$ cat src/rtl/lsu_mem_port.sv
// rtl/lsu_mem_port.sv - load/store unit bridging EX to data memory and WBU
//
// Purpose: accepts one memory op at a time from EX, issues it on a
// valid/ready request channel, waits for a response of any latency, then
// presents the (extended) result to WBU.
//
// Ports:
//   clk, rst              clock, synchronous active-high reset
//   in_*                  op from EX (valid/ready handshake, ready only in IDLE)
//   mem_req_*             aligned request: address, lane-shifted data, byte strobes
//   mem_rsp_valid/rdata   read data or write ack, honoured only in WAIT
//   out_*                 result toward WBU (valid/ready handshake)
//
// Optional feature: define LSU_MISALIGN_TRAP_EN to report misaligned accesses
// instead of issuing them; when undefined the access is aligned down.

module lsu_mem_port #(
   parameter int XLEN   = 32,
   parameter int ADDR_W = 32
) (
   input  logic              clk,
   input  logic              rst,
   input  logic              in_valid,
   output logic              in_ready,
   input  logic              in_we,
   input  logic [1:0]        in_size,
   input  logic              in_unsigned,
   input  logic [ADDR_W-1:0] in_addr,
   input  logic [XLEN-1:0]   in_wdata,
   input  logic [4:0]        in_rd,
   output logic              mem_req_valid,
   input  logic              mem_req_ready,
   output logic              mem_req_we,
   output logic [ADDR_W-1:0] mem_req_addr,
   output logic [XLEN-1:0]   mem_req_wdata,
   output logic [XLEN/8-1:0] mem_req_wstrb,
   input  logic              mem_rsp_valid,
   input  logic [XLEN-1:0]   mem_rsp_rdata,
   output logic              out_valid,
   input  logic              out_ready,
   output logic [XLEN-1:0]   out_rdata,
   output logic [4:0]        out_rd,
   output logic              out_misalign
);

   localparam int NB    = XLEN / 8;
   localparam int OFF_W = $clog2(NB);

   typedef enum logic [1:0] {IDLE, REQ, WAIT, RESP} state_t;
   state_t state;

   // Latched op attributes needed when the response comes back
   logic             we_q;
   logic [1:0]       size_q;
   logic             uns_q;
   logic [OFF_W-1:0] off_q;

   // Decode of the incoming op
   logic [1:0]       esize;
   logic [OFF_W-1:0] raw_off;
   logic [OFF_W-1:0] size_mask;
   logic [OFF_W-1:0] aligned_off;
   logic [NB-1:0]    strb_base;
   logic [NB-1:0]    strb;
   logic [XLEN-1:0]  wdata_sh;

   // A 32-bit datapath has no dword lane, so size 3 degrades to a word
   assign esize   = (XLEN == 32 && in_size == 2'd3) ? 2'd2 : in_size;
   assign raw_off = in_addr[OFF_W-1:0];

   always_comb begin
      size_mask = '0;
      strb_base = '0;
      case (esize)
         2'd0: begin size_mask = OFF_W'(0); strb_base = NB'(1);  end
         2'd1: begin size_mask = OFF_W'(1); strb_base = NB'(3);  end
         2'd2: begin size_mask = OFF_W'(3); strb_base = NB'(15); end
         default: begin size_mask = OFF_W'(7); strb_base = '1;   end
      endcase
   end

   // Lane offset is forced onto the size boundary; a misaligned access is
   // either performed aligned down or trapped before it reaches memory.
   assign aligned_off = raw_off & ~size_mask;
   assign strb        = strb_base << aligned_off;
   assign wdata_sh    = in_wdata << {aligned_off, 3'b000};

   // Load extraction from the full-lane response
   logic [XLEN-1:0] rsp_sh;
   logic [XLEN-1:0] keep;
   logic            sign;
   logic [XLEN-1:0] load_ext;

   assign rsp_sh = mem_rsp_rdata >> {off_q, 3'b000};

   always_comb begin
      keep = '1;
      sign = 1'b0;
      case (size_q)
         2'd0: begin keep = XLEN'(8'hFF);          sign = rsp_sh[7];  end
         2'd1: begin keep = XLEN'(16'hFFFF);       sign = rsp_sh[15]; end
         2'd2: begin keep = XLEN'(32'hFFFF_FFFF);  sign = rsp_sh[31]; end
         default: begin keep = '1;                 sign = 1'b0;       end
      endcase
   end

   assign load_ext = (rsp_sh & keep) | ((sign && !uns_q) ? ~keep : '0);

   assign in_ready = (state == IDLE) && !rst;

`ifdef LSU_MISALIGN_TRAP_EN
   logic misaligned;
   assign misaligned = |(raw_off & size_mask);
`else
   assign out_misalign = 1'b0;
`endif

   always_ff @(posedge clk) begin
      if (rst) begin
         state         <= IDLE;
         we_q          <= 1'b0;
         size_q        <= 2'd0;
         uns_q         <= 1'b0;
         off_q         <= '0;
         mem_req_valid <= 1'b0;
         mem_req_we    <= 1'b0;
         mem_req_addr  <= '0;
         mem_req_wdata <= '0;
         mem_req_wstrb <= '0;
         out_valid     <= 1'b0;
         out_rdata     <= '0;
         out_rd        <= 5'd0;
`ifdef LSU_MISALIGN_TRAP_EN
         out_misalign  <= 1'b0;
`endif
      end else begin
         case (state)
            IDLE: begin
               if (in_valid) begin
                  we_q          <= in_we;
                  size_q        <= esize;
                  uns_q         <= in_unsigned;
                  off_q         <= aligned_off;
                  out_rd        <= in_rd;
                  mem_req_we    <= in_we;
                  mem_req_addr  <= {in_addr[ADDR_W-1:OFF_W], OFF_W'(0)};
                  mem_req_wdata <= wdata_sh;
                  mem_req_wstrb <= strb;
`ifdef LSU_MISALIGN_TRAP_EN
                  out_misalign  <= misaligned;
                  if (misaligned) begin
                     out_rdata <= '0;
                     out_valid <= 1'b1;
                     state     <= RESP;
                  end else begin
                     mem_req_valid <= 1'b1;
                     state         <= REQ;
                  end
`else
                  mem_req_valid <= 1'b1;
                  state         <= REQ;
`endif
               end
            end
            REQ: begin
               if (mem_req_ready) begin
                  mem_req_valid <= 1'b0;
                  state         <= WAIT;
               end
            end
            WAIT: begin
               // For stores the response is only the write ack
               if (mem_rsp_valid) begin
                  out_rdata <= we_q ? '0 : load_ext;
                  out_valid <= 1'b1;
                  state     <= RESP;
               end
            end
            default: begin
               if (out_ready) begin
                  out_valid <= 1'b0;
                  state     <= IDLE;
               end
            end
         endcase
      end
   end

endmodule

$ cat config.mk
export PLATFORM = ihp-sg13g2
export DESIGN_NAME = lsu_mem_port
export DESIGN_NICKNAME = d
export VERILOG_FILES = /design/src/rtl/lsu_mem_port.sv
export SDC_FILE = /design/constraint.sdc
export NUM_CORES = 1
export LEC_CHECK = 0
export BUFFER_PORTS_ARGS = -buffer_cell sg13g2_buf_2
export CORE_ASPECT_RATIO = 1.4
export CORE_UTILIZATION = 25
export DETAILED_ROUTE_END_ITERATION = 12
export GPL_TIMING_DRIVEN = 0
export PLACE_DENSITY_LB_ADDON = 0.08
export SYNTH_ARGS = -nofsm -noshare
export SYNTH_HDL_FRONTEND = slang
export SYNTH_SLANG_ARGS = --single-unit
$ cat constraint.sdc
create_clock -name clk -period 1.1 [get_ports clk]
set_input_delay 0.165 -clock clk [delete_from_list [all_inputs] [get_ports clk]]
set_output_delay 0.165 -clock clk [all_outputs]
set_load 0.01 [all_outputs]
== Word-level counts from Yosys, hierarchy flattened ==
Cells that the tools add are included.
Word-level totals
  memories: 0
  word-level logic and storage cells: 64
  memory bits (read-only): 0
  output and inout port bits: 110
  input port bits: 111
  flip-flop bits (word level): 113
  memory bits (writable): 0
  latch bits: 0
Cells by class
  eq/ne operators: 9
  multiplexer cells: 18
  add/sub/neg operators: 0
  div/mod/pow operators: 0
  reductions and logical operators: 16
  magnitude comparators: 0
  shift operators: 3
  bitwise logic cells: 6
  multipliers: 0
Operator list (number)
  32-bit two-way mux: 2
  32-bit one-hot mux with 2 select lines: 1
  32-bit bitwise AND: 1
  32-bit NOT: 1
  32-bit OR: 1
  32-bit by 5-bit left shift with 32-bit output: 1
  32-bit by 5-bit right shift with 32-bit output: 1
  2-bit two-way mux: 5
  4-bit one-hot mux with 2 select lines: 1
  2-bit by 1-bit equality test with 1-bit output (second input constant): 3
  2-bit equality test (second input constant): 3
  2-bit zero test: 3
  2-bit inequality test (second input constant): 3
  2-bit one-hot mux with 3 select lines: 1
  3-bit AND reduction: 2
  1-bit two-way mux: 4
  1-bit one-hot mux with 2 select lines: 2
  2-bit one-hot mux with 2 select lines: 1
  2-bit AND reduction: 2
  4-bit AND reduction: 1
  2-bit nonzero test: 2
  4-bit nonzero test: 1
  4-bit by 2-bit left shift with 4-bit output: 1
  1-bit one-hot mux with 3 select lines: 1
  other kinds (6): 8

== Longest topological paths before layout ==
  word-level depth: 7
  depth in mapped cells: 8
  depth with buffers taken out: 5

== Worst setup path before layout ==
No wires, ideal clock.
  path kind: flip-flop to flip-flop
  start point: register off_q[1]
  end point: register out_rdata[16]
  clock period less this slack: 1001 ps
  arrival: 880 ps
  buffers on the path: 2
  cell stages (with the launch flop): 8
  required time: 979 ps
  slack: 99 ps
  library setup time: 121 ps
  cell sequence: dfrbpq_1 > buf_16 > mux4_1 > inv_1 > nand3b_1 > nand3b_1 > buf_2 > nand2_1
Between the ends
  cells in the longest elaborated chain, start to end: 6
  elaborated cells on any way between the ends: 7
  those cells by class: shift: 1; mux: 3; bitwise: 2; reduce/logical: 1
Ends and longest elaborated chain
  from (decl): RTL line 56  | logic [OFF_W-1:0] off_q;
  from (signal assigned): RTL line 143  | off_q <= aligned_off;
  32-bit by 5-bit right shift with 32-bit output (*): RTL line 94  | assign rsp_sh = mem_rsp_rdata >> {off_q, 3'b000};
  1-bit one-hot mux with 3 select lines: RTL line 99  | case (size_q)
  1-bit logical AND: RTL line 107  | assign load_ext = (rsp_sh & keep) | ((sign && !uns_q) ? ~keep : '0);
  32-bit two-way mux: RTL line 107
  32-bit OR (*): RTL line 107
  32-bit two-way mux (*): RTL line 174  | out_rdata <= we_q ? '0 : load_ext;
  to (signal assigned): RTL line 174
  to (decl): RTL line 41  | output logic [XLEN-1:0] out_rdata,
Every way passes the cells marked *; elsewhere a longest branch is shown, timed or not.
A chain may end at the register's enable or synchronous reset.

== Worst setup path after layout ==
  start point: register off_q[1]
  end point: register out_rdata[15]
The elaborated chain is that of the path after synthesis.

==> results.yml <==
run_status:
  status: "finished, violations left"
  violations: "fanout limit, setup timing"
yosys:
  post_synth_inst_count: 604
  syn-cell-area_um2: 10400
  syn_avg_cell_area_um2: 17.1
  ys_seq_area_share_pct: 53.5
  ys_ff_latch: 113
  ys_warn_count: 1
  synth_cell_types: 32
route:
  drc: 0
  dr.pass1.iters: 4
  routedWlPerCell_um: 30.2
  drt_iter0_drc: 218
  antenna_left: 0
  num_vias: 5821
  wirelength_mm: 34.0
  via_per_inst: 5.18
place:
  placed_area_um2: 13500
  place_worst_setup_slack_ns: -0.574
  io_buffers: 216
  dp_hpwl_mm: 27.4
  place.gp.congestion: 0.559
floorplanning:
  die_h_um: 276
  chipWidth_um: 207
  tap_cells: 0
  num_io_pins: 221
  initial_core_util_pct: 25.4
  die_area_um2: 57100
  core_area_um2: 40800
  rows: 63
timing:
  slew_headroom_pct: 88.0
  finalSetupViolCount: 9
  post-route-period-util_pct: 104
  rsz0062_at_grt: "true"
  skew_ns: 0.00682
  worst_slack_ns: -0.0396
  worst_pin_slew_ns: 0.301
  fin_crit_ns: 1.14
  fin_tns_setup_ns: -0.0813
  slew_viol_final: 0
  drv_fanout: 1
  fmax_mhz: 877
  finalHoldViolCount: 0
pwr:
  powerDensity_nw_per_um2: 807
  power.leakage_nw: 1610
  vdd_ir_drop_max_uv: 12300
  total_power_mw: 13.7
setup_path:
  start_kind: "flip-flop"
  crit_arrival_ns: 1.39
  critPathRequiredTime_ns: 1.35
  crit_type: "flip-flop to flip-flop"
  critPathMaxFanout: 6
  endpoint_kind: "flip-flop"
global_route:
  grt-ovfl-total: 0
  antenna_found_initial: 0
  grt_pass1_wl_mm: 48.6
  grt_pass1_vias: 6250
  grt_use_total_pct: 7.95
  grt_start_max_net_pins: 17
cts:
  clk_latency_ns: 0.37
  cts_root_buf: "buf_8"
  cts_buffers: 49
  cts_sinks: 113
  cts_buffer_depth: 3
  clkTransAtPathRegs_ns: 0.03
  h-tree-depth: 5
  cts_tree: "done"
finish:
  layout_common_cells: "235 x buf_2, 113 x tiehi, 109 x nand2_1, 109 x dfrbpq_1, 68 x buf_1"
  syn_to_final_growth_pct: 63.6
  antenna_cells: 0
  drive_above_1_share_pct: 34.0
  layout_commonest_cell: "buf_2"
  final_cell_area_um2: 16900
  final_nets: 1221
job:
  drv_cap: 0
min_path:
  hold_class: "input port to flip-flop"
[kinds of logic after synthesis]
kind of cell	after synthesis	synth area share, %
compound gates	153	15.2
buf+inv	57	5.01
flops	113	53.5
mux	49	8.78
other cells	2	0.140
simple gates	230	17.4
[through the flow]
step	hold WS (ns)	util (%)	instances
detailed placement	0.286	33.0	977
finish	0.0260	41.5	1123
global placement	0.286	32.2	934
floorplan	0.271	-	718
global route	0.0161	41.5	1123
CTS	0.0108	40.1	1109
[Yosys cell counts]
cell type / count / area, µm²
nand2_1: 132 / 958
dfrbpq_1: 113 / 5540
a21oi_1: 69 / 626
nor2_1: 52 / 377
a22oi_1: 50 / 542
mux2_1: 48 / 871
buf_1: 29 / 210
buf_2: 19 / 172
a221oi_1: 16 / 232
o21ai_1: 16 / 145
nor3_1: 11 / 99.8
nor2b_1: 8 / 72.6
nand2b_1: 5 / 45.4
inv_1: 4 / 21.8
nand3b_1: 4 / 50.8
nor2_2: 4 / 43.5
nor2b_2: 3 / 38.1
or2_1: 3 / 27.2
a21oi_2: 2 / 29.0
and2_1: 2 / 18.1
buf_8: 2 / 47.2
nand2_2: 2 / 21.8
and3_1: 1 / 12.7
buf_16: 1 / 45.4
buf_4: 1 / 14.5
inv_2: 1 / 7.26
mux4_1: 1 / 38.1
nand2b_2: 1 / 14.5
nand3_1: 1 / 9.07
or4_1: 1 / 14.5
tiehi: 1 / 7.26
tielo: 1 / 7.26
[layer usage]
layer / routed length [µm] / vias to the layer above / GRT usage [%]
Metal2: 18900 / 2623 / 20.3
Metal1: - / 3123 / -
Metal3: 14600 / 73 / 12.2
Metal4: 521 / 2 / 0
Metal5: 3 / - / 0
[report_power, final]
part           internal [mW]  total (mW)  switching (mW)
Sequential              5.88        5.96          0.0866
Combinational          0.840        1.63           0.790
Clock                   4.35        6.08            1.73
Total                   11.1        13.7            2.61
[final timing paths]
| check | to | slack [ns] | cells past startpoint | from |
|---|---|---|---|---|
| hold reg to reg | mem_req_addr[31] | 0.29 | 2 | mem_req_addr[31] |
| hold / removal | size_q[1] | 0.03 | 3 | in_size[1] |
| setup / recovery | out_rdata[15] | -0.04 | 10 | off_q[1] |
| setup reg to reg | out_rdata[15] | -0.04 | 10 | off_q[1] |
[area by class of cell]
| cell class | count | area (µm²) |
|---|---|---|
| multi-input cells | 432 | 4430 |
| inverters | 5 | 36.3 |
| plain buffers | 50 | 680 |
| flip-flops and latches | 113 | 5540 |
| clock buffers | 49 | 1500 |
| fillers | 2628 | 23900 |
| tie cells | 116 | 842 |
| clock inverters | 15 | 81.6 |
| repair buffers | 343 | 3820 |
[sequential cells by signal, indices dropped and copies added, names as in the netlist, 2 cells and up]
name           flops
mem_req_addr      30
off_q              2
mem_req_wstrb      4
size_q             2
out_rd             5
out_rdata         32
mem_req_wdata     32
state              2
[worst max-delay path, stage by stage (launching register included)]
cell	delay (ns)
dfrbpq_2	0.20
buf_16	0.08
buf_1	0.07
mux2_1	0.16
a22oi_1	0.14
buf_1	0.10
buf_1	0.06
buf_1	0.06
nor2_1	0.04
nor2_2	0.06
o21ai_1	0.05
[timing repair]
item / CTS / global route
setup endpoints to repair: 108 / 99
pin swaps: 35 / 24
resized for setup: 74 / 71
setup buffers: 23 / 14
hold endpoints to repair: 47 / 0
hold buffers: 47 / 0
(Power assumes the default switching activity.)
